Note: the PDK is modified. The flow below ran on ASAP7 with modified .lib files, in which the cells' delays, pin capacitances and power were randomly rescaled. The results are therefore not those of the original ASAP7. The other PDK files (.lef, .gds, wire RC) are unchanged.

[src/rtl/adjust_ctrl.sv]
`default_nettype none
// ============================================================================
// Module      : adjust_ctrl
// Description : Adjust/run sequencer for the DE2 clock. Synchronises and
//               debounces the four active-low push keys, then runs a
//               RUN / ADJ_TIME / ADJ_DATE state machine that drives the
//               display adjust flag, the digit select and one-cycle inc/dec
//               strobes to the time core.
// Ports       : CLOCK_50   in   system clock (rising edge)
//               reset      in   asynchronous active-high reset
//               key_mode   in   raw key, active-low: RUN->ADJ_TIME->ADJ_DATE
//               key_next   in   raw key, active-low: next digit
//               key_inc    in   raw key, active-low: increment digit
//               key_dec    in   raw key, active-low: decrement digit
//               adjust     out  1 = run/normal display, 0 = adjusting
//               select     out  digit under adjustment (0 in RUN)
//               inc_pulse  out  one-cycle increment strobe
//               dec_pulse  out  one-cycle decrement strobe
// Revision    : 1.0  initial release
// ============================================================================
module adjust_ctrl #(
    parameter int unsigned DEB_CYCLES     = 1_000_000,
    parameter int unsigned TIMEOUT_CYCLES = 1_500_000_000
) (
    input  logic       CLOCK_50,
    input  logic       reset,
    input  logic       key_mode,
    input  logic       key_next,
    input  logic       key_inc,
    input  logic       key_dec,
    output logic       adjust,
    output logic [3:0] select,
    output logic       inc_pulse,
    output logic       dec_pulse
);

    // Counter widths never shrink below what the default parameters need.
    localparam int c_DEB_W  = ($clog2(DEB_CYCLES) > 20) ? $clog2(DEB_CYCLES) : 20;
    localparam int c_IDLE_W = ($clog2(TIMEOUT_CYCLES) > 31) ? $clog2(TIMEOUT_CYCLES) : 31;
    localparam logic [c_DEB_W-1:0]  c_DEB_LAST  = c_DEB_W'(DEB_CYCLES - 1);
    localparam logic [c_IDLE_W-1:0] c_IDLE_LAST = c_IDLE_W'(TIMEOUT_CYCLES - 1);

    typedef enum logic [1:0] {
        ST_RUN      = 2'd0,
        ST_ADJ_TIME = 2'd1,
        ST_ADJ_DATE = 2'd2
    } state_t;

    // Key index: 3 = mode, 2 = next, 1 = inc, 0 = dec
    logic [3:0] w_raw;
    logic [3:0] r_sync1;
    logic [3:0] r_sync2;
    logic [3:0] w_press;

    assign w_raw = {key_mode, key_next, key_inc, key_dec};

    always_ff @(posedge CLOCK_50 or posedge reset) begin
        if (reset) begin
            r_sync1 <= 4'hF;
            r_sync2 <= 4'hF;
        end else begin
            r_sync1 <= w_raw;
            r_sync2 <= r_sync1;
        end
    end

    genvar gi;
    generate
        for (gi = 0; gi < 4; gi++) begin : g_deb
            logic [c_DEB_W-1:0] r_cnt;
            logic               r_stable;
            logic               r_stable_d;

            always_ff @(posedge CLOCK_50 or posedge reset) begin
                if (reset) begin
                    r_cnt      <= '0;
                    r_stable   <= 1'b1;
                    r_stable_d <= 1'b1;
                end else begin
                    r_stable_d <= r_stable;
                    if (r_sync2[gi] == r_stable) begin
                        r_cnt <= '0;
                    end else if (r_cnt == c_DEB_LAST) begin
                        r_stable <= r_sync2[gi];
                        r_cnt    <= '0;
                    end else begin
                        r_cnt <= r_cnt + c_DEB_W'(1);
                    end
                end
            end

            // Falling edge of the accepted level; releases give no event.
            assign w_press[gi] = r_stable_d & ~r_stable;
        end
    endgenerate

    state_t              r_state;
    state_t              w_state_nxt;
    logic [3:0]          r_select;
    logic [3:0]          w_select_nxt;
    logic                r_adjust;
    logic                w_adjust_nxt;
    logic                r_inc;
    logic                w_inc_nxt;
    logic                r_dec;
    logic                w_dec_nxt;
    logic [c_IDLE_W-1:0] r_idle;
    logic [c_IDLE_W-1:0] w_idle_nxt;

    always_ff @(posedge CLOCK_50 or posedge reset) begin
        if (reset) begin
            r_state  <= ST_RUN;
            r_select <= 4'd0;
            r_adjust <= 1'b1;
            r_inc    <= 1'b0;
            r_dec    <= 1'b0;
            r_idle   <= '0;
        end else begin
            r_state  <= w_state_nxt;
            r_select <= w_select_nxt;
            r_adjust <= w_adjust_nxt;
            r_inc    <= w_inc_nxt;
            r_dec    <= w_dec_nxt;
            r_idle   <= w_idle_nxt;
        end
    end

    // Event priority within one cycle: mode > next > inc > dec; losers dropped.
    always_comb begin
        w_state_nxt  = r_state;
        w_select_nxt = r_select;
        w_inc_nxt    = 1'b0;
        w_dec_nxt    = 1'b0;
        w_idle_nxt   = r_idle + c_IDLE_W'(1);

        case (r_state)
            ST_RUN: begin
                w_idle_nxt = '0;
                if (w_press[3]) begin
                    w_state_nxt  = ST_ADJ_TIME;
                    w_select_nxt = 4'd7;
                end
            end
            ST_ADJ_TIME: begin
                if (w_press[3]) begin
                    w_state_nxt  = ST_ADJ_DATE;
                    w_select_nxt = 4'd11;
                end else if (w_press[2]) begin
                    // 7..2 wrap; the millisecond digits are never selected
                    w_select_nxt = (r_select == 4'd2) ? 4'd7 : r_select - 4'd1;
                end else if (w_press[1]) begin
                    w_inc_nxt = 1'b1;
                end else if (w_press[0]) begin
                    w_dec_nxt = 1'b1;
                end else if (r_idle == c_IDLE_LAST) begin
                    w_state_nxt  = ST_RUN;
                    w_select_nxt = 4'd0;
                end
            end
            ST_ADJ_DATE: begin
                if (w_press[3]) begin
                    w_state_nxt  = ST_RUN;
                    w_select_nxt = 4'd0;
                end else if (w_press[2]) begin
                    // Left-to-right: month/day 11..8, then year 15..12
                    if (r_select == 4'd8) begin
                        w_select_nxt = 4'd15;
                    end else if (r_select == 4'd12) begin
                        w_select_nxt = 4'd11;
                    end else begin
                        w_select_nxt = r_select - 4'd1;
                    end
                end else if (w_press[1]) begin
                    w_inc_nxt = 1'b1;
                end else if (w_press[0]) begin
                    w_dec_nxt = 1'b1;
                end else if (r_idle == c_IDLE_LAST) begin
                    w_state_nxt  = ST_RUN;
                    w_select_nxt = 4'd0;
                end
            end
            default: begin
                w_state_nxt  = ST_RUN;
                w_select_nxt = 4'd0;
            end
        endcase

        if ((|w_press) || (w_state_nxt != r_state)) begin
            w_idle_nxt = '0;
        end

        w_adjust_nxt = (w_state_nxt == ST_RUN);
    end

    assign adjust    = r_adjust;
    assign select    = r_select;
    assign inc_pulse = r_inc;
    assign dec_pulse = r_dec;

endmodule
`default_nettype wire

[config.mk]
export PLATFORM = asap7
export DESIGN_NAME = adjust_ctrl
export DESIGN_NICKNAME = d
export VERILOG_FILES = /design/src/rtl/adjust_ctrl.sv
export SDC_FILE = /design/constraint.sdc
export NUM_CORES = 1
export LEC_CHECK = 0
export ABC_AREA = 0
export BUFFER_PORTS_ARGS = -buffer_cell BUFx3_ASAP7_75t_R
export CAP_MARGIN = 10
export CORE_MARGIN = 1
export CORE_UTILIZATION = 40
export CORNER = WC
export DETAILED_ROUTE_END_ITERATION = 16
export GPL_ROUTABILITY_DRIVEN = 0
export SYNTH_ARGS = -nofsm -noshare
export SYNTH_HDL_FRONTEND = slang
export SYNTH_SLANG_ARGS = --single-unit
export WC_NLDM_LIB_FILES = /design/modified/asap7sc7p5t_AO_RVT_SS_nldm_211120.lib /design/modified/asap7sc7p5t_INVBUF_RVT_SS_nldm_220122.lib /design/modified/asap7sc7p5t_OA_RVT_SS_nldm_211120.lib /design/modified/asap7sc7p5t_SIMPLE_RVT_SS_nldm_211120.lib /design/modified/asap7sc7p5t_SEQ_RVT_SS_nldm_220123.lib
[constraint.sdc]
# times in ps, capacitances in fF
create_clock -name CLOCK_50 -period 1400 [get_ports CLOCK_50]
set_input_delay 0 -clock CLOCK_50 [delete_from_list [all_inputs] [get_ports CLOCK_50]]
set_output_delay 0 -clock CLOCK_50 [all_outputs]
set_load 5 [all_outputs]
[asap7_excerpts/config.mk]
# From asap7/config.mk (excerpt)
# The design's config.mk overrides what is set with ?=.
export DONT_USE_CELLS          = *x1p*_ASAP7* *xp*_ASAP7*
export DONT_USE_CELLS          += SDF* ICG*
export PLACE_DENSITY ?= 0.60
export MIN_ROUTING_LAYER       ?= M2
export MIN_CLK_ROUTING_LAYER   ?= M4
export MAX_ROUTING_LAYER       ?= M7
[asap7_excerpts/tech.lef]
# From asap7/lef/asap7_tech_1x_201209.lef (excerpt)
LAYER M1
  TYPE ROUTING ;
  DIRECTION VERTICAL ;
  PITCH 0.036 ;
  WIDTH 0.018 ;
END M1
LAYER M2
  TYPE ROUTING ;
  DIRECTION HORIZONTAL ;
  WIDTH 0.018 ;
  PITCH 0.045 0.036 ;
END M2
LAYER M3
  TYPE ROUTING ;
  DIRECTION VERTICAL ;
  PITCH 0.036 ;
  WIDTH 0.018 ;
END M3
LAYER M4
  TYPE ROUTING ;
  DIRECTION HORIZONTAL ;
  PITCH 0.048 ;
  WIDTH 0.024 ;
END M4
LAYER M5
  TYPE ROUTING ;
  DIRECTION VERTICAL ;
  PITCH 0.048 ;
  WIDTH 0.024 ;
END M5
LAYER M6
  TYPE ROUTING ;
  DIRECTION HORIZONTAL ;
  PITCH 0.064 ;
  WIDTH 0.032 ;
END M6
LAYER M7
  TYPE ROUTING ;
  DIRECTION VERTICAL ;
  PITCH 0.064 ;
  WIDTH 0.032 ;
  TYPE ROUTING ;
  DIRECTION VERTICAL ;
END M7
# From asap7/lef/asap7sc7p5t_28_R_1x_220121a.lef (excerpt)
SITE asap7sc7p5t
  CLASS CORE ;
  SIZE 0.054 BY 0.270 ;
END asap7sc7p5t
[asap7_excerpts/setRC.tcl]
# From asap7/setRC.tcl (excerpt)
# Resistance in kohm and capacitance in fF, per um of wire. Final timing uses extracted values instead.
set_layer_rc -layer M2 -resistance 4.62311E-02 -capacitance 1.84542E-01
set_layer_rc -layer M3 -resistance 3.63251E-02 -capacitance 1.53955E-01
set_layer_rc -layer M4 -resistance 2.03083E-02 -capacitance 1.89434E-01
set_layer_rc -layer M5 -resistance 1.93005E-02 -capacitance 1.71593E-01
set_layer_rc -layer M6 -resistance 1.18619E-02 -capacitance 1.76146E-01
set_layer_rc -layer M7 -resistance 1.25311E-02 -capacitance 1.47030E-01
set_wire_rc -signal -resistance 3.23151E-02 -capacitance 1.73323E-01
set_wire_rc -clock -resistance 5.13971E-02 -capacitance 1.44549E-01
[asap7_excerpts/modified/cells.lib]
/* modified .lib (not the original values) */
/* An excerpt, not the whole library; the values are the modified ones that the flow read. Cells:
   for some kinds of gate, the type with the most instances after synthesis of run 1. It also covers
   part of the worst setup path after synthesis of run 1. Some of that path's arcs have their delay
   table, with only the index points near the path's slews and loads. Where several tables fit an
   arc's edges, the slowest sets its delay; tables that set no delay on this path are left out. The
   other tables are samples, cut to their first index points. Units and nominal conditions, the same
   in each file, are given once. Everything else is left out. */
/* /design/modified/asap7sc7p5t_AO_RVT_SS_nldm_211120.lib (modified) */
library (asap7sc7p5t_AO_RVT_SS_nldm_211120) {
  delay_model : table_lookup;
  capacitive_load_unit (1,ff);
  leakage_power_unit : "1pW";
  time_unit : "1ps";
  voltage_unit : "1V";
  nom_voltage : 0.63;
  lu_table_template (delay_template_7x7_x1) {
    variable_1 : input_net_transition;
    variable_2 : total_output_net_capacitance;
  }
  cell (AO21x1_ASAP7_75t_R) {
    area : 0.08748;
    leakage_power () {
      value : 686.095;
    }
    pin (Y) {
      direction : output;
      function : "(A1 * A2) + (B)";
      timing () {
        related_pin : "A1";
        timing_sense : positive_unate;
        timing_type : combinational;
        cell_rise (delay_template_7x7_x1) {
          index_1 ("5, 10");
          index_2 ("0.72, 1.44, 2.88");
          values ( \
            "38.2674, 46.4105, 61.4131", \
            "40.2257, 48.3736, 63.3741" \
          );
        }
      }
    }
    pin (A1) {
      direction : input;
      capacitance : 0.720308;
    }
    pin (A2) {
      direction : input;
      capacitance : 0.739553;
    }
    pin (B) {
      direction : input;
      capacitance : 0.740797;
    }
  }
}
/* /design/modified/asap7sc7p5t_INVBUF_RVT_SS_nldm_220122.lib (modified) */
library (asap7sc7p5t_INVBUF_RVT_SS_nldm_211120) {
  lu_table_template (delay_template_7x7_x1) {
    variable_1 : input_net_transition;
    variable_2 : total_output_net_capacitance;
  }
  cell (BUFx2_ASAP7_75t_R) {
    area : 0.0729;
    leakage_power () {
      value : 735.501;
    }
    pin (Y) {
      direction : output;
      function : "A";
    }
    pin (A) {
      direction : input;
      capacitance : 0.754685;
    }
  }
  cell (BUFx6f_ASAP7_75t_R) {
    area : 0.1458;
    pin (Y) {
      direction : output;
      function : "A";
      timing () {
        related_pin : "A";
        timing_sense : positive_unate;
        timing_type : combinational;
        cell_fall (delay_template_7x7_x1) {
          index_1 ("40, 80");
          index_2 ("5.76, 11.52");
          values ( \
            "79.3653, 90.7658", \
            "100.453, 112.534" \
          );
        }
      }
    }
    pin (A) {
      direction : input;
      capacitance : 1.66767;
    }
  }
  cell (INVx1_ASAP7_75t_R) {
    area : 0.04374;
    leakage_power () {
      value : 516.225;
    }
    pin (Y) {
      direction : output;
      function : "!A";
      timing () {
        related_pin : "A";
        timing_sense : negative_unate;
        timing_type : combinational;
        cell_rise (delay_template_7x7_x1) {
          index_1 ("5, 10");
          index_2 ("0.72, 1.44, 2.88");
          values ( \
            "11.3271, 16.6706, 27.2217", \
            "13.3443, 18.7246, 29.2879" \
          );
        }
      }
    }
    pin (A) {
      direction : input;
      capacitance : 0.584554;
    }
  }
}
/* /design/modified/asap7sc7p5t_OA_RVT_SS_nldm_211120.lib (modified) */
library (asap7sc7p5t_OA_RVT_SS_nldm_211120) {
  lu_table_template (delay_template_7x7_x1) {
    variable_1 : input_net_transition;
    variable_2 : total_output_net_capacitance;
  }
  cell (OAI21x1_ASAP7_75t_R) {
    area : 0.11664;
    leakage_power () {
      value : 1221.89;
    }
    pin (Y) {
      direction : output;
      function : "(!A1 * !A2) + (!B)";
      timing () {
        related_pin : "A1";
        timing_sense : negative_unate;
        timing_type : combinational;
        cell_rise (delay_template_7x7_x1) {
          index_1 ("5, 10, 20");
          index_2 ("0.72, 1.44");
          values ( \
            "21.3081, 27.9015", \
            "23.2973, 29.8594", \
            "27.5632, 34.1419" \
          );
        }
      }
    }
    pin (A1) {
      direction : input;
      capacitance : 1.30586;
    }
    pin (A2) {
      direction : input;
      capacitance : 1.11045;
    }
    pin (B) {
      direction : input;
      capacitance : 1.4828;
    }
  }
}
/* /design/modified/asap7sc7p5t_SIMPLE_RVT_SS_nldm_211120.lib (modified) */
library (asap7sc7p5t_SIMPLE_RVT_SS_nldm_211120) {
  lu_table_template (delay_template_7x7_x1) {
    variable_1 : input_net_transition;
    variable_2 : total_output_net_capacitance;
  }
  power_lut_template (power_template_7x7_x1) {
    variable_1 : input_transition_time;
    variable_2 : total_output_net_capacitance;
  }
  cell (AND2x4_ASAP7_75t_R) {
    area : 0.1458;
    pin (Y) {
      direction : output;
      function : "(A * B)";
      timing () {
        related_pin : "B";
        timing_sense : positive_unate;
        timing_type : combinational;
        cell_rise (delay_template_7x7_x1) {
          index_1 ("20, 40");
          index_2 ("2.88, 5.76, 11.52");
          values ( \
            "54.2202, 63.8025, 80.8507", \
            "64.7551, 74.3188, 91.3499" \
          );
        }
      }
    }
    pin (A) {
      direction : input;
      capacitance : 1.35299;
    }
    pin (B) {
      direction : input;
      capacitance : 1.29912;
    }
  }
  cell (AND3x1_ASAP7_75t_R) {
    area : 0.08748;
    leakage_power () {
      value : 648.354;
    }
    pin (Y) {
      direction : output;
      function : "(A * B * C)";
      internal_power () {
        related_pin : "C";
        rise_power (power_template_7x7_x1) {
          index_1 ("5, 10");
          index_2 ("0.72, 1.44, 2.88");
          values ( \
            "0.0815787, 0.0846102, 0.0877273", \
            "0.0796318, 0.082596, 0.0857099" \
          );
        }
      }
    }
    pin (A) {
      direction : input;
      capacitance : 0.779109;
    }
    pin (B) {
      direction : input;
      capacitance : 0.725809;
    }
    pin (C) {
      direction : input;
      capacitance : 0.724687;
    }
  }
  cell (NAND2x1_ASAP7_75t_R) {
    area : 0.08748;
    leakage_power () {
      value : 530.348;
    }
    pin (Y) {
      direction : output;
      function : "(!A) + (!B)";
      timing () {
        related_pin : "A";
        timing_sense : negative_unate;
        timing_type : combinational;
        cell_rise (delay_template_7x7_x1) {
          index_1 ("5, 10, 20");
          index_2 ("0.72, 1.44");
          values ( \
            "25.0597, 33.0058", \
            "27.8123, 35.8266", \
            "33.7349, 41.7005" \
          );
        }
      }
      internal_power () {
        related_pin : "B";
        rise_power (power_template_7x7_x1) {
          index_1 ("5, 10, 20");
          index_2 ("0.72, 1.44");
          values ( \
            "0.136254, 0.140516", \
            "0.130658, 0.135994", \
            "0.126313, 0.129191" \
          );
        }
      }
    }
    pin (A) {
      direction : input;
      capacitance : 0.980393;
    }
    pin (B) {
      direction : input;
      capacitance : 0.979911;
    }
  }
  cell (NOR2x1_ASAP7_75t_R) {
    area : 0.08748;
    leakage_power () {
      value : 730.366;
    }
    pin (Y) {
      direction : output;
      function : "(!A * !B)";
      timing () {
        related_pin : "A";
        timing_sense : negative_unate;
        timing_type : combinational;
        cell_rise (delay_template_7x7_x1) {
          index_1 ("5, 10");
          index_2 ("0.72, 1.44, 2.88");
          values ( \
            "15.6181, 20.8262, 31.1287", \
            "17.446, 22.6928, 33.0376" \
          );
        }
      }
    }
    pin (A) {
      direction : input;
      capacitance : 1.29748;
    }
    pin (B) {
      direction : input;
      capacitance : 1.3188;
    }
  }
  cell (OR3x1_ASAP7_75t_R) {
    area : 0.08748;
    leakage_power () {
      value : 540.783;
    }
    pin (Y) {
      direction : output;
      function : "(A) + (B) + (C)";
    }
    pin (A) {
      direction : input;
      capacitance : 0.7359;
    }
    pin (B) {
      direction : input;
      capacitance : 0.68461;
    }
    pin (C) {
      direction : input;
      capacitance : 0.685308;
    }
  }
  cell (OR4x2_ASAP7_75t_R) {
    area : 0.11664;
    pin (Y) {
      direction : output;
      function : "(A) + (B) + (C) + (D)";
      timing () {
        related_pin : "B";
        timing_sense : positive_unate;
        timing_type : combinational;
        cell_fall (delay_template_7x7_x1) {
          index_1 ("20, 40, 80");
          index_2 ("1.44, 2.88, 5.76");
          values ( \
            "123.976, 136.921, 157.158", \
            "130.894, 143.877, 164.07", \
            "146.003, 158.931, 179.004" \
          );
        }
      }
    }
    pin (A) {
      direction : input;
      capacitance : 0.740223;
    }
    pin (B) {
      direction : input;
      capacitance : 0.680409;
    }
    pin (C) {
      direction : input;
      capacitance : 0.677231;
    }
    pin (D) {
      direction : input;
      capacitance : 0.701202;
    }
  }
  cell (TIEHIx1_ASAP7_75t_R) {
    area : 0.04374;
    leakage_power () {
      value : 0.519119;
    }
    pin (H) {
      direction : output;
      function : "1";
    }
  }
  cell (XOR2x2_ASAP7_75t_R) {
    area : 0.16038;
    leakage_power () {
      value : 2139.49;
    }
    pin (Y) {
      direction : output;
      function : "(A * !B) + (!A * B)";
      timing () {
        related_pin : "B";
        timing_sense : negative_unate;
        timing_type : combinational;
        when : "A";
        cell_rise (delay_template_7x7_x1) {
          index_1 ("20, 40, 80");
          index_2 ("1.44, 2.88, 5.76");
          values ( \
            "87.9313, 97.8034, 114.798", \
            "98.8899, 108.735, 125.758", \
            "115.233, 125.053, 142.105" \
          );
        }
      }
    }
    pin (A) {
      direction : input;
      capacitance : 0.965871;
    }
    pin (B) {
      direction : input;
      capacitance : 1.02732;
    }
  }
}
/* /design/modified/asap7sc7p5t_SEQ_RVT_SS_nldm_220123.lib (modified) */
library (asap7sc7p5t_SEQ_RVT_SS_nldm_220123) {
  lu_table_template (delay_template_7x7) {
    variable_1 : input_net_transition;
    variable_2 : total_output_net_capacitance;
  }
  power_lut_template (passive_power_template_7x1) {
    variable_1 : input_transition_time;
  }
  cell (DFFASRHQNx1_ASAP7_75t_R) {
    area : 0.37908;
    leakage_power () {
      value : 1601.76;
    }
    pin (QN) {
      direction : output;
      function : "IQN";
      timing () {
        related_pin : "CLK";
        timing_sense : non_unate;
        timing_type : rising_edge;
        cell_fall (delay_template_7x7) {
          index_1 ("5, 10, 20");
          index_2 ("1.44, 2.88, 5.76, 11.52");
          values ( \
            "103.153, 119.478, 143.111, 180.677", \
            "105.284, 121.612, 145.229, 182.836", \
            "109.514, 125.848, 149.475, 187.059" \
          );
        }
      }
    }
    pin (CLK) {
      direction : input;
      capacitance : 0.607575;
      internal_power () {
        when : "(!D * !RESETN * !SETN * !QN)";
        rise_power (passive_power_template_7x1) {
          index_1 ("5, 10");
          values ( \
            "0.15071, 0.149594" \
          );
        }
      }
    }
    pin (D) {
      direction : input;
      capacitance : 0.738935;
    }
    pin (RESETN) {
      direction : input;
      capacitance : 0.985635;
    }
    pin (SETN) {
      direction : input;
      capacitance : 1.43697;
    }
    ff (IQN,IQNN) {
      clear : "!SETN";
      clocked_on : "CLK";
      next_state : "!D";
      preset : "!RESETN";
    }
  }
}
(results with the modified .lib)
# == Word level (Yosys, flattened, before mapping) ==
# Cells that the tools add are included.
# totals
ff_bits,136
input_bits,6
output_inout_bits,7
wordCells,102
# op_classes
addsub,6
n_eq_ne,16
n_mux,39
bitwise_logic,12
reduce_logical,9
# op_table
operator,count
20-bit 2-to-1 mux,8
20-bit by 1-bit adder with 20-bit output (second input constant),4
20-bit equality test (second input constant),4
31-bit 2-to-1 mux,2
4-bit 2-to-1 mux,11
31-bit by 1-bit adder with 31-bit output (second input constant),1
31-bit equality test (second input constant),1
2-bit 2-to-1 mux,7
4-bit case mux with 3 select lines,1
1-bit 2-to-1 mux,9
4-bit equality test (second input constant),2
1-bit inverter,8
2-bit AND reduction,4
2-bit case mux with 3 select lines,1
1-bit bitwise AND,4
1-bit equality test,4
4-bit by 2-bit equality test with 1-bit output (second input constant),1
2-bit zero test,2
4-bit OR reduction,1
4-bit by 1-bit subtractor with 4-bit output (second input constant),1
2-bit by 1-bit equality test with 1-bit output (second input constant),1
2-bit equality test (second input constant),1
2-bit inequality test,1
2-bit inequality test (second input constant),1
2 further kinds,2

# == Longest topological paths before layout ==
# Gate-level depths: netlist of run 1.
# logic_depth
word_depth,10
depth_mapped,8
mapped_depth_nobuf,6

# == Least setup slack after synthesis of run 1 ==
# Ideal clock, no wire load.
# synth_path
path_type,reg2reg
startpoint,reg r_idle[0]
endpoint,reg r_idle[28]
setup_ps,42.0
arrival_time_ps,1010.1
required_ps,1358.0
setup_slack_ps,347.9
stages_incl_launch_ff,8
path_buffers,1
synth_period_minus_slack_ps,1052.1
cell_sequence,DFFASRHQNx1 > OR5x1 > BUFx6f > OR4x2 > OR4x2 > OR4x1 > XOR2x2 > AND2x4
# synth_between
elab_chain_len,10
elab_cells_between_ends,13
classes_between,add/sub: 1; eq/ne: 2; mux: 9; reduce/logical: 1
# synth_rtl
item,line_no,source
"start, declared",107,logic [c_IDLE_W-1:0] r_idle;
"start signal, assigned",124,r_idle <= w_idle_nxt;
31-bit equality test,"155, 177",
2-bit 2-to-1 mux,"155, 177",
2-bit 2-to-1 mux,175,end else if (w_press[0]) begin
2-bit 2-to-1 mux,173,end else if (w_press[1]) begin
2-bit 2-to-1 mux,148,end else if (w_press[2]) begin
2-bit 2-to-1 mux (on tied branches),"161, 145",
2-bit case mux with 3 select lines,136,case (r_state)
2-bit inequality test,188,if ((|w_press) || (w_state_nxt != r_state)) begin
1-bit logical OR,188,
31-bit 2-to-1 mux *,188,
via w_idle_nxt[28],108,logic [c_IDLE_W-1:0] w_idle_nxt;
# Mark *: on every way through the listed nets, which the timed path passes. The rest lies on a longest branch.
# A chain may end at the register's enable or synchronous reset.

# == Worst setup path after layout of run 1 ==
# Same ends and word-level chain as after synthesis.

# == Cells and area after synthesis of run 1, for the excerpt's cell types ==
# synth_cells_by_type
cell_type,count,area_um2
DFFASRHQNx1,136,51.555
AND3x1,95,8.311
NAND2x1,75,6.561
INVx1,50,2.187
OR3x1,43,3.762
OAI21x1,23,2.683
XOR2x2,21,3.368
AO21x1,9,0.787
NOR2x1,8,0.700
BUFx2,8,0.583
AND2x4,4,0.583
OR4x2,2,0.233
BUFx6f,1,0.146
TIEHIx1,1,0.044
other types (23),145,15.557
total,621,97.059

# == Slew, load and delay along the worst setup path after synthesis of run 1 ==
# Ideal clock, no wire load.
# synth_path_start
path_type,reg2reg
launch_clock_arrival_ps,0.0
# synth_path_arcs
cell_type,pins,edge_in_out,input_slew_ps,fanout,load_cap_fF,arc_delay_ps
DFFASRHQNx1,CLK->QN,rise->fall,0.0,5,4.42,130.0
OR5x1,A->Y,fall->fall,85.6,1,1.67,149.7
BUFx6f,A->Y,fall->fall,66.2,8,6.80,95.3
OR4x2,B->Y,fall->fall,42.2,5,4.31,154.7
OR4x2,C->Y,fall->fall,79.1,7,6.21,181.8
OR4x1,D->Y,fall->fall,95.2,2,1.73,138.4
XOR2x2,B->Y,fall->rise,61.0,1,1.30,106.5
AND2x4,B->Y,rise->rise,32.6,1,0.74,53.7
# synth_capture
arrival_time_ps,1010.1
required_ps,1358.0
setup_slack_ps,347.9

(results with the modified .lib)
==> metrics.txt, run 1 <==
Antenna Cells=0; signal arrival time at the worst endpoint=1415 ps; max-cap violations=0; HP Start=key_next; Internal Power=between 100 and 150 uW; Worst Skew=27.38 ps; CTS root buffer=BUFx4; Achievable Freq=slightly below 900 MHz; Worst Tran Pin Value=between 200 and 300 ps; first-pass GRT wire length=around 2.6 mm; Final period util=around four fifths; Detailed Route WL=1.560 mm; WP data required=around 1700 ps; Wirelength per Cell=roughly 1.7 um; Reg2Reg Depth=6; Nets=between 800 and 900; Total Routing Usage GR=about 6.4%; # setup viols final=0; kind of end point of the critical path=register; kind of critical path=register to register; fill cell total of the finished layout=~1200; initial core utilization=a little over 40%; Seq pwr share=a little over a fifth; Clock Path Buffers=2; Cell Area, Synth=approximately 97 um2; M2 Use GR=between 15 and 20%; Worst R2R End=r_idle[28]$_DFF_PP0_; share of cells above drive strength 1=around 22%; M3 usage=between 10% and 20%; crit path max fanout=8; Worst Hold Depth=7; clock slew at reported path FFs=around 65 ps; TritonCTS buffer count=17; die extent in x=17.58 um; setup TNS=0 ps; PwrDens=about 1600 mW/mm2; Sw Ratio=a little under a third; RSZ-0062 raised after global routing=no; port buffer count=12; Remaining DRCs=0; IO Count=13; core region area=roughly 240 um2; Synth cell types=37; yosys warns=1; Lkg Pwr=between 500 and 600 nW; slew margin rel.=13.88%; Hold Crit Class=input port to register; reg2reg start=r_idle[0]$_DFF_PP0_; min Tclk post-route=approximately 1100 ps; Critical Path Source Type=register; Area growth, synth to finish=18.36%; clk sinks=between 100 and 150; M4 usage=under 10%; vias in the first global route=5780; placed wire-length estimate=about 1.1 mm; Cells after Synth=around 620; Max H-tree Level=4; Net Sw Power=roughly 56 uW; Hold EP=r_sync1[2]$_DFF_PP1_; Clock Power Share=between 70% and 80%; grt ovf=0; drt first-iter violations=roughly 190; worst skew pair latency=339 ps; via/cell ratio=approximately 6.6; CTS tree=done; DIE AREA=309.0 um2; die height=around 18 um; Setup Fix Bufs, Post-CTS=0; Detail Route Antenna Nets=0; Syn Area/Cell=between 0.15 and 0.2 um2; flops & latches, synth=136; largest net degree at the start of global routing=53; Via Count=just over 6000; register area share after synthesis=a little over half; Setup WS post-layout=roughly 280 ps; Final Slew Violations=0; Fin. Hold Viols=0; VDD IR-drop max=between 0.001 and 0.0015 V; Rows=57; Comb power frac=under 10%; DRT Pass-1 Iters=4; gr busiest metal=M2; r2r setup slk=278 ps; status=finished clean; dpl ws=309.6 ps
worst max path at each step:
| stage | start | to | slack [ps] | cells past startpoint |
|---|---|---|---|---|
| 6_report | r_idle[0]$_DFF_PP0_ | r_idle[28]$_DFF_PP0_ | 278 | 6 |
| 5_1_grt | r_idle[0]$_DFF_PP0_ | r_idle[16]$_DFF_PP0_ | 249 | 7 |
| 4_1_cts | r_idle[0]$_DFF_PP0_ | r_idle[28]$_DFF_PP0_ | 287 | 6 |
| 3_5_place_dp | r_idle[0]$_DFF_PP0_ | r_idle[28]$_DFF_PP0_ | 310 | 6 |
| 3_3_place_gp | r_idle[0]$_DFF_PP0_ | r_idle[28]$_DFF_PP0_ | 313 | 6 |
| 2_1_floorplan | r_idle[0]$_DFF_PP0_ | r_idle[28]$_DFF_PP0_ | 348 | 7 |
sequential cells by signal, indices dropped and copies added (netlist names):
name,flops
g_deb.r_cnt,80
adjust,1
r_sync2,4
r_idle,31
inc_pulse,1
r_sync1,4
g_deb.r_stable_d,4
dec_pulse,1
select,4
r_state,2
g_deb.r_stable,4
cells in the mapped netlist (all sizes together):
library cell | instances | share of area [%]
OR4 | 20 | 2.1
AOI221 | 1 | 0.21
AND3 | 96 | 8.7
DFFASRHQN | 136 | 53
AO21 | 9 | 0.81
AOI21 | 2 | 0.24
OR3 | 43 | 3.9
XNOR2 | 9 | 1.5
NOR3 | 2 | 0.33
OR5 | 14 | 1.7
BUF | 13 | 1.3
OR2 | 32 | 3.0
AO32 | 3 | 0.36
XOR2 | 21 | 3.5
INV | 50 | 2.3
NAND3 | 2 | 0.33
TIEHI | 1 | 0.045
NOR2 | 8 | 0.72
AND4 | 14 | 1.5
AOI22 | 1 | 0.15
AND2 | 30 | 2.9
OA211 | 5 | 0.60
OAI21 | 23 | 2.8
OA21 | 7 | 0.74
NAND2 | 75 | 6.8
AND5 | 4 | 0.48
area by class of cell:
class | instances | area (um2) | share of cell area (%)
inverter | 50 | 2.260 | 1.967
tie | 136 | 5.949 | 5.178
multi-input combinational | 421 | 41.99 | 36.55
tap | 114 | 3.324 | 2.894
timing repair buffer | 45 | 3.732 | 3.249
sequential | 136 | 51.55 | 44.88
clock buffer | 27 | 5.672 | 4.937
clock inverter | 5 | 0.3937 | 0.3427
cells by family after synthesis:
logic type      count (synthesis)  synth area share, %
xor+xnor                       30                4.972
buf+inv                        63                3.575
compound gates                 51                5.874
flops                         136                53.12
other cells                     1              0.04507
simple gates                  340                32.42
critical path, cell delays in order, from the launching register on:
cell and delay, ps:
DFFASRHQNx1 158, OR5x1 218, OR4x2 203, OR4x2 189, OR4x1 142, XOR2x2 109, AND2x4 54
cells in the final DEF, fill, tap and decap left out, types with 2 or more instances in the layout:
cell type / n
AND2x2: 26
AND2x4: 4
AND3x1: 95
AND4x1: 14
AND5x1: 4
AO21x1: 9
AO32x1: 3
AOI21x1: 2
BUFx10: 20
BUFx12f: 5
BUFx2: 28
BUFx3: 14
BUFx6f: 2
BUFx8: 2
DFFASRHQNx1: 136
INVx1: 50
INVx4: 4
NAND2x1: 75
NAND3x1: 2
NOR2x1: 8
NOR3x1: 2
OA211x2: 5
OA21x2: 7
OAI21x1: 23
OR2x2: 30
OR3x1: 43
OR4x1: 18
OR4x2: 2
OR5x1: 13
TIEHIx1: 136
XNOR2x2: 8
XOR2x2: 21
layer usage:
layer  part of all wire (%)  vias up  wire [um]
M1                        -     2374          -
M7                        0        -          0
M5                      1.4        0         22
M2                       42     3537        648
M6                        0        0          0
M3                       51      227        799
M4                      5.8       19         90
per-stage QoR:
stage | instance area (um2) | power, mW | cells | hold WS (ps) | utilization [%]
floorplan | 103.0 | 0.04701 | 756 | -21.69 | -
global placement | 106.6 | 0.04820 | 873 | 27.65 | 44.69
detailed placement | 106.6 | 0.04832 | 873 | 27.88 | 44.69
CTS | 114.9 | 0.1809 | 934 | 30.18 | 48.16
global route | 114.9 | 0.1850 | 934 | 32.63 | 48.16
finish | 114.9 | 0.1792 | 934 | 40.62 | 48.16
power groups by stage:
stage	logic (mW)	clock network [mW]	registers, mW
floorplan	0.00789	0	0.0391
global placement	0.00903	0	0.0392
detailed placement	0.00910	0	0.0392
CTS	0.0105	0.132	0.0380
global route	0.0112	0.136	0.0381
finish	0.0105	0.131	0.0380
what timing repair did:
| item | CTS | global route |
|---|---|---|
| hold buffers | 29 | 0 |
| endpoints found under the hold margin | 140 | 0 |
| endpoints found under the setup margin | 0 | 0 |
Power figures use the tool's default switching activity.
==> inputs of run 2 (changes only) <==
ABC_AREA = 1   (was 0)
clock period = 1110 ps   (was 1400 ps; I/O delays follow)
(results with the modified .lib)
==> metrics.txt, run 2 <==
worst skew pair latency=342 ps (was 339 ps); Total Routing Usage GR=6.587% (was 6.438%); Reg with most FFs=g_deb.r_cnt (unchanged); clock slew at reported path FFs=65 ps (about the same); Via Count=7213 (was 6157); via/cell ratio=6.001 (was 6.592); max-cap violations=0 (unchanged); slew margin rel.=7.012% (was 13.88%); drt first-iter violations=100 (was 192); flops & latches, synth=136 (unchanged); Cells after Synth=871 (was 621); most common library cell in the layout ignoring fill and taps=NOR2x1; largest net degree at the start of global routing=58 (was 53); Wirelength per Cell=1.555 um (was 1.670 um); Setup Fix Bufs, Post-CTS=0 (unchanged); ys flop type=DFFASRHQNx1 (unchanged); Nets=1070 (was 813); Fin. Hold Viols=0 (unchanged); Detailed Route WL=1.869 mm (was 1.560 mm); DRT Pass-1 Iters=4 (unchanged); WL M4=87 um (was 90 um); most frequent cell after synthesis=NOR2x1 (was DFFASRHQNx1); placed wire-length estimate=1.343 mm (was 1.090 mm); # setup viols final=0 (unchanged); M2 WL=835 um (was 648 um); Critical Path Source Type=register (unchanged); initial core utilization=40.75% (was 40.69%); Area growth, synth to finish=15.84% (was 18.36%); clk sinks=136 (unchanged); Post-Layout Cell Count=1202 (was 934); first-pass GRT wire length=3.166 mm (was 2.642 mm); biggest regs=g_deb.r_cnt: 80 flops, r_idle: 31 flops (unchanged); die height=19.28 um (was 17.58 um); Worst Skew=25.03 ps (was 27.38 ps); PwrDens=1605 mW/mm2 (was 1560 mW/mm2); min Tclk post-route=775.9 ps (was 1122 ps); Min Hold Slack=45.26 ps (was 40.62 ps); Clock Path Buffers=2 (unchanged); Lkg Pwr=689.9 nW (was 557.4 nW); Detail Route Antenna Nets=0 (unchanged); Largest register FFs=80 (unchanged); crit path max fanout=7 (was 8); final core occ=47.21% (was 48.16%); IO Count=13 (unchanged); RSZ-0062 raised after global routing=no (unchanged); setup TNS=0 ps (unchanged); Worst Hold Depth=7 (unchanged); post-synth top area cell=DFFASRHQNx1 (unchanged); synth top area cells=DFFASRHQNx1 43%, NOR2x1 13%, INVx1 5.5% (was DFFASRHQNx1 53%, AND3x1 8.6%, NAND2x1 6.8%); Synth cell types=33 (was 37); grt ovf=0 (unchanged); kind of end point of the critical path=register (unchanged); WP data required=1399 ps (was 1693 ps); DIE AREA=371.6 um2 (was 309.0 um2); status=finished clean (unchanged); share of cells above drive strength 1=20.45% (was 22.44%); commonest non-fill, non-tap cells in the layout=182 x NOR2x1, 149 x INVx1, 136 x DFFASRHQNx1, 136 x TIEHIx1, 74 x NAND2x1 (was 136 x DFFASRHQNx1, 136 x TIEHIx1, 95 x AND3x1); # hold bufs at CTS=29 (unchanged); die extent in x=19.28 um (was 17.58 um); Final period util=69.90% (was 80.12%); kind of critical path=register to register (unchanged); signal arrival time at the worst endpoint=1064 ps (was 1415 ps); CTS tree=done (unchanged); Synth async-reset ratio=100.0% (unchanged); register area share after synthesis=43.17% (was 53.12%); Hold Crit Class=input port to register (unchanged); CTS root buffer=BUFx4 (unchanged); port buffer count=12 (unchanged); core region area=293.0 um2 (was 238.5 um2); cell area after layout=138.3 um2 (was 114.9 um2); Worst Tran Pin Value=297.6 ps (was 275.6 ps); Achievable Freq=1289 MHz (was 891.5 MHz); Post-Place Cells=1142 (was 873); Antenna Cells=0 (unchanged); yosys warns=1 (unchanged); Reg2Reg Depth=8 (was 6); Max H-tree Level=4 (unchanged); Syn Area/Cell=0.1371 um2 (was 0.1563 um2); TritonCTS buffer count=17 (unchanged); Synth top area share=43.17% (was 53.12%); Remaining DRCs=0 (unchanged); vias in the first global route=6684 (was 5780); VDD IR-drop max=0.0009557 V (was 0.001152 V); Area after DPL=129.7 um2 (was 106.6 um2); Final Slew Violations=0 (unchanged); Rows=63 (was 57); WL M3=918 um (was 799 um); Post-synth top cells=182 x NOR2x1, 150 x INVx1, 136 x DFFASRHQNx1 (was 136 x DFFASRHQNx1, 95 x AND3x1, 75 x NAND2x1); Cell Area, Synth=119.4 um2 (was 97.06 um2)
## run 2: where the power goes
part	total [mW]	switching, mW	internal [mW]
clock	0.160	0.0610	0.0992
combinational	0.0144	0.0104	0.00347
sequential	0.0474	0.00110	0.0462
## run 2: layout make-up
class / instances / area (um2)
clock buffers: 26 / 5.263
clock inverters: 5 / 1.166
fillers: 1504 / 154.7
inverters: 163 / 7.465
multi-input cells: 565 / 59.52
flip-flops and latches: 136 / 51.55
well taps: 126 / 3.674
tie cells: 136 / 5.949
repair buffers: 45 / 3.732
## run 2: kinds of logic (layout without fill, tap and decap cells)
| family | Yosys count | in the layout | share of synthesized area, % |
|---|---|---|---|
| AOI/OAI and AO/OA | 104 | 104 | 9.206 |
| xor gates and xnor gates | 29 | 29 | 3.907 |
| buffers and inverters | 169 | 239 | 6.947 |
| DFF | 136 | 136 | 43.17 |
| other | 1 | 136 | 0.03663 |
| and+or+nand+nor | 432 | 432 | 36.73 |
## run 2: stage by stage
step / power, mW / setup slack, ps
global route: 0.2304 / 298.1
global placement: 0.06144 / 359.0
detailed placement: 0.06150 / 353.3
floorplan: 0.05973 / 384.1
CTS: 0.2247 / 329.2
finish: 0.2219 / 334.1
## run 2: worst max-delay path, stage by stage (launching register included)
cell         delay, ps
DFFASRHQNx1        159
NOR2x2              62
NAND2x2             75
NOR2x2              36
NAND2x2             83
OR2x2              154
NOR2x1              46
XOR2x2              86
NOR2x1              22
## run 2: path summary, 6_finish.rpt
| check | startpoint | to | slack [ps] |
|---|---|---|---|
| worst min-delay path | key_dec | r_sync1[0]$_DFF_PP1_ | 45 |
| min in group asynchronous | reset | r_idle[16]$_DFF_PP0_ | 48 |
| worst max register to register | r_idle[12]$_DFF_PP0_ | r_idle[21]$_DFF_PP0_ | 334 |
| worst max-delay path | r_idle[12]$_DFF_PP0_ | r_idle[21]$_DFF_PP0_ | 334 |
| max in group asynchronous | reset | r_sync2[3]$_DFF_PP1_ | 804 |
| worst min register to register | r_sync1[1]$_DFF_PP1_ | r_sync2[1]$_DFF_PP1_ | 59 |
## run 2: routing by layer
layer  global-route usage, %  part of all wire (%)
M2                     15.99                    45
M3                     12.77                    49
M4                     2.149                   4.7
M5                     1.435                   1.4
M6                         0                     0
M7                         0                     0
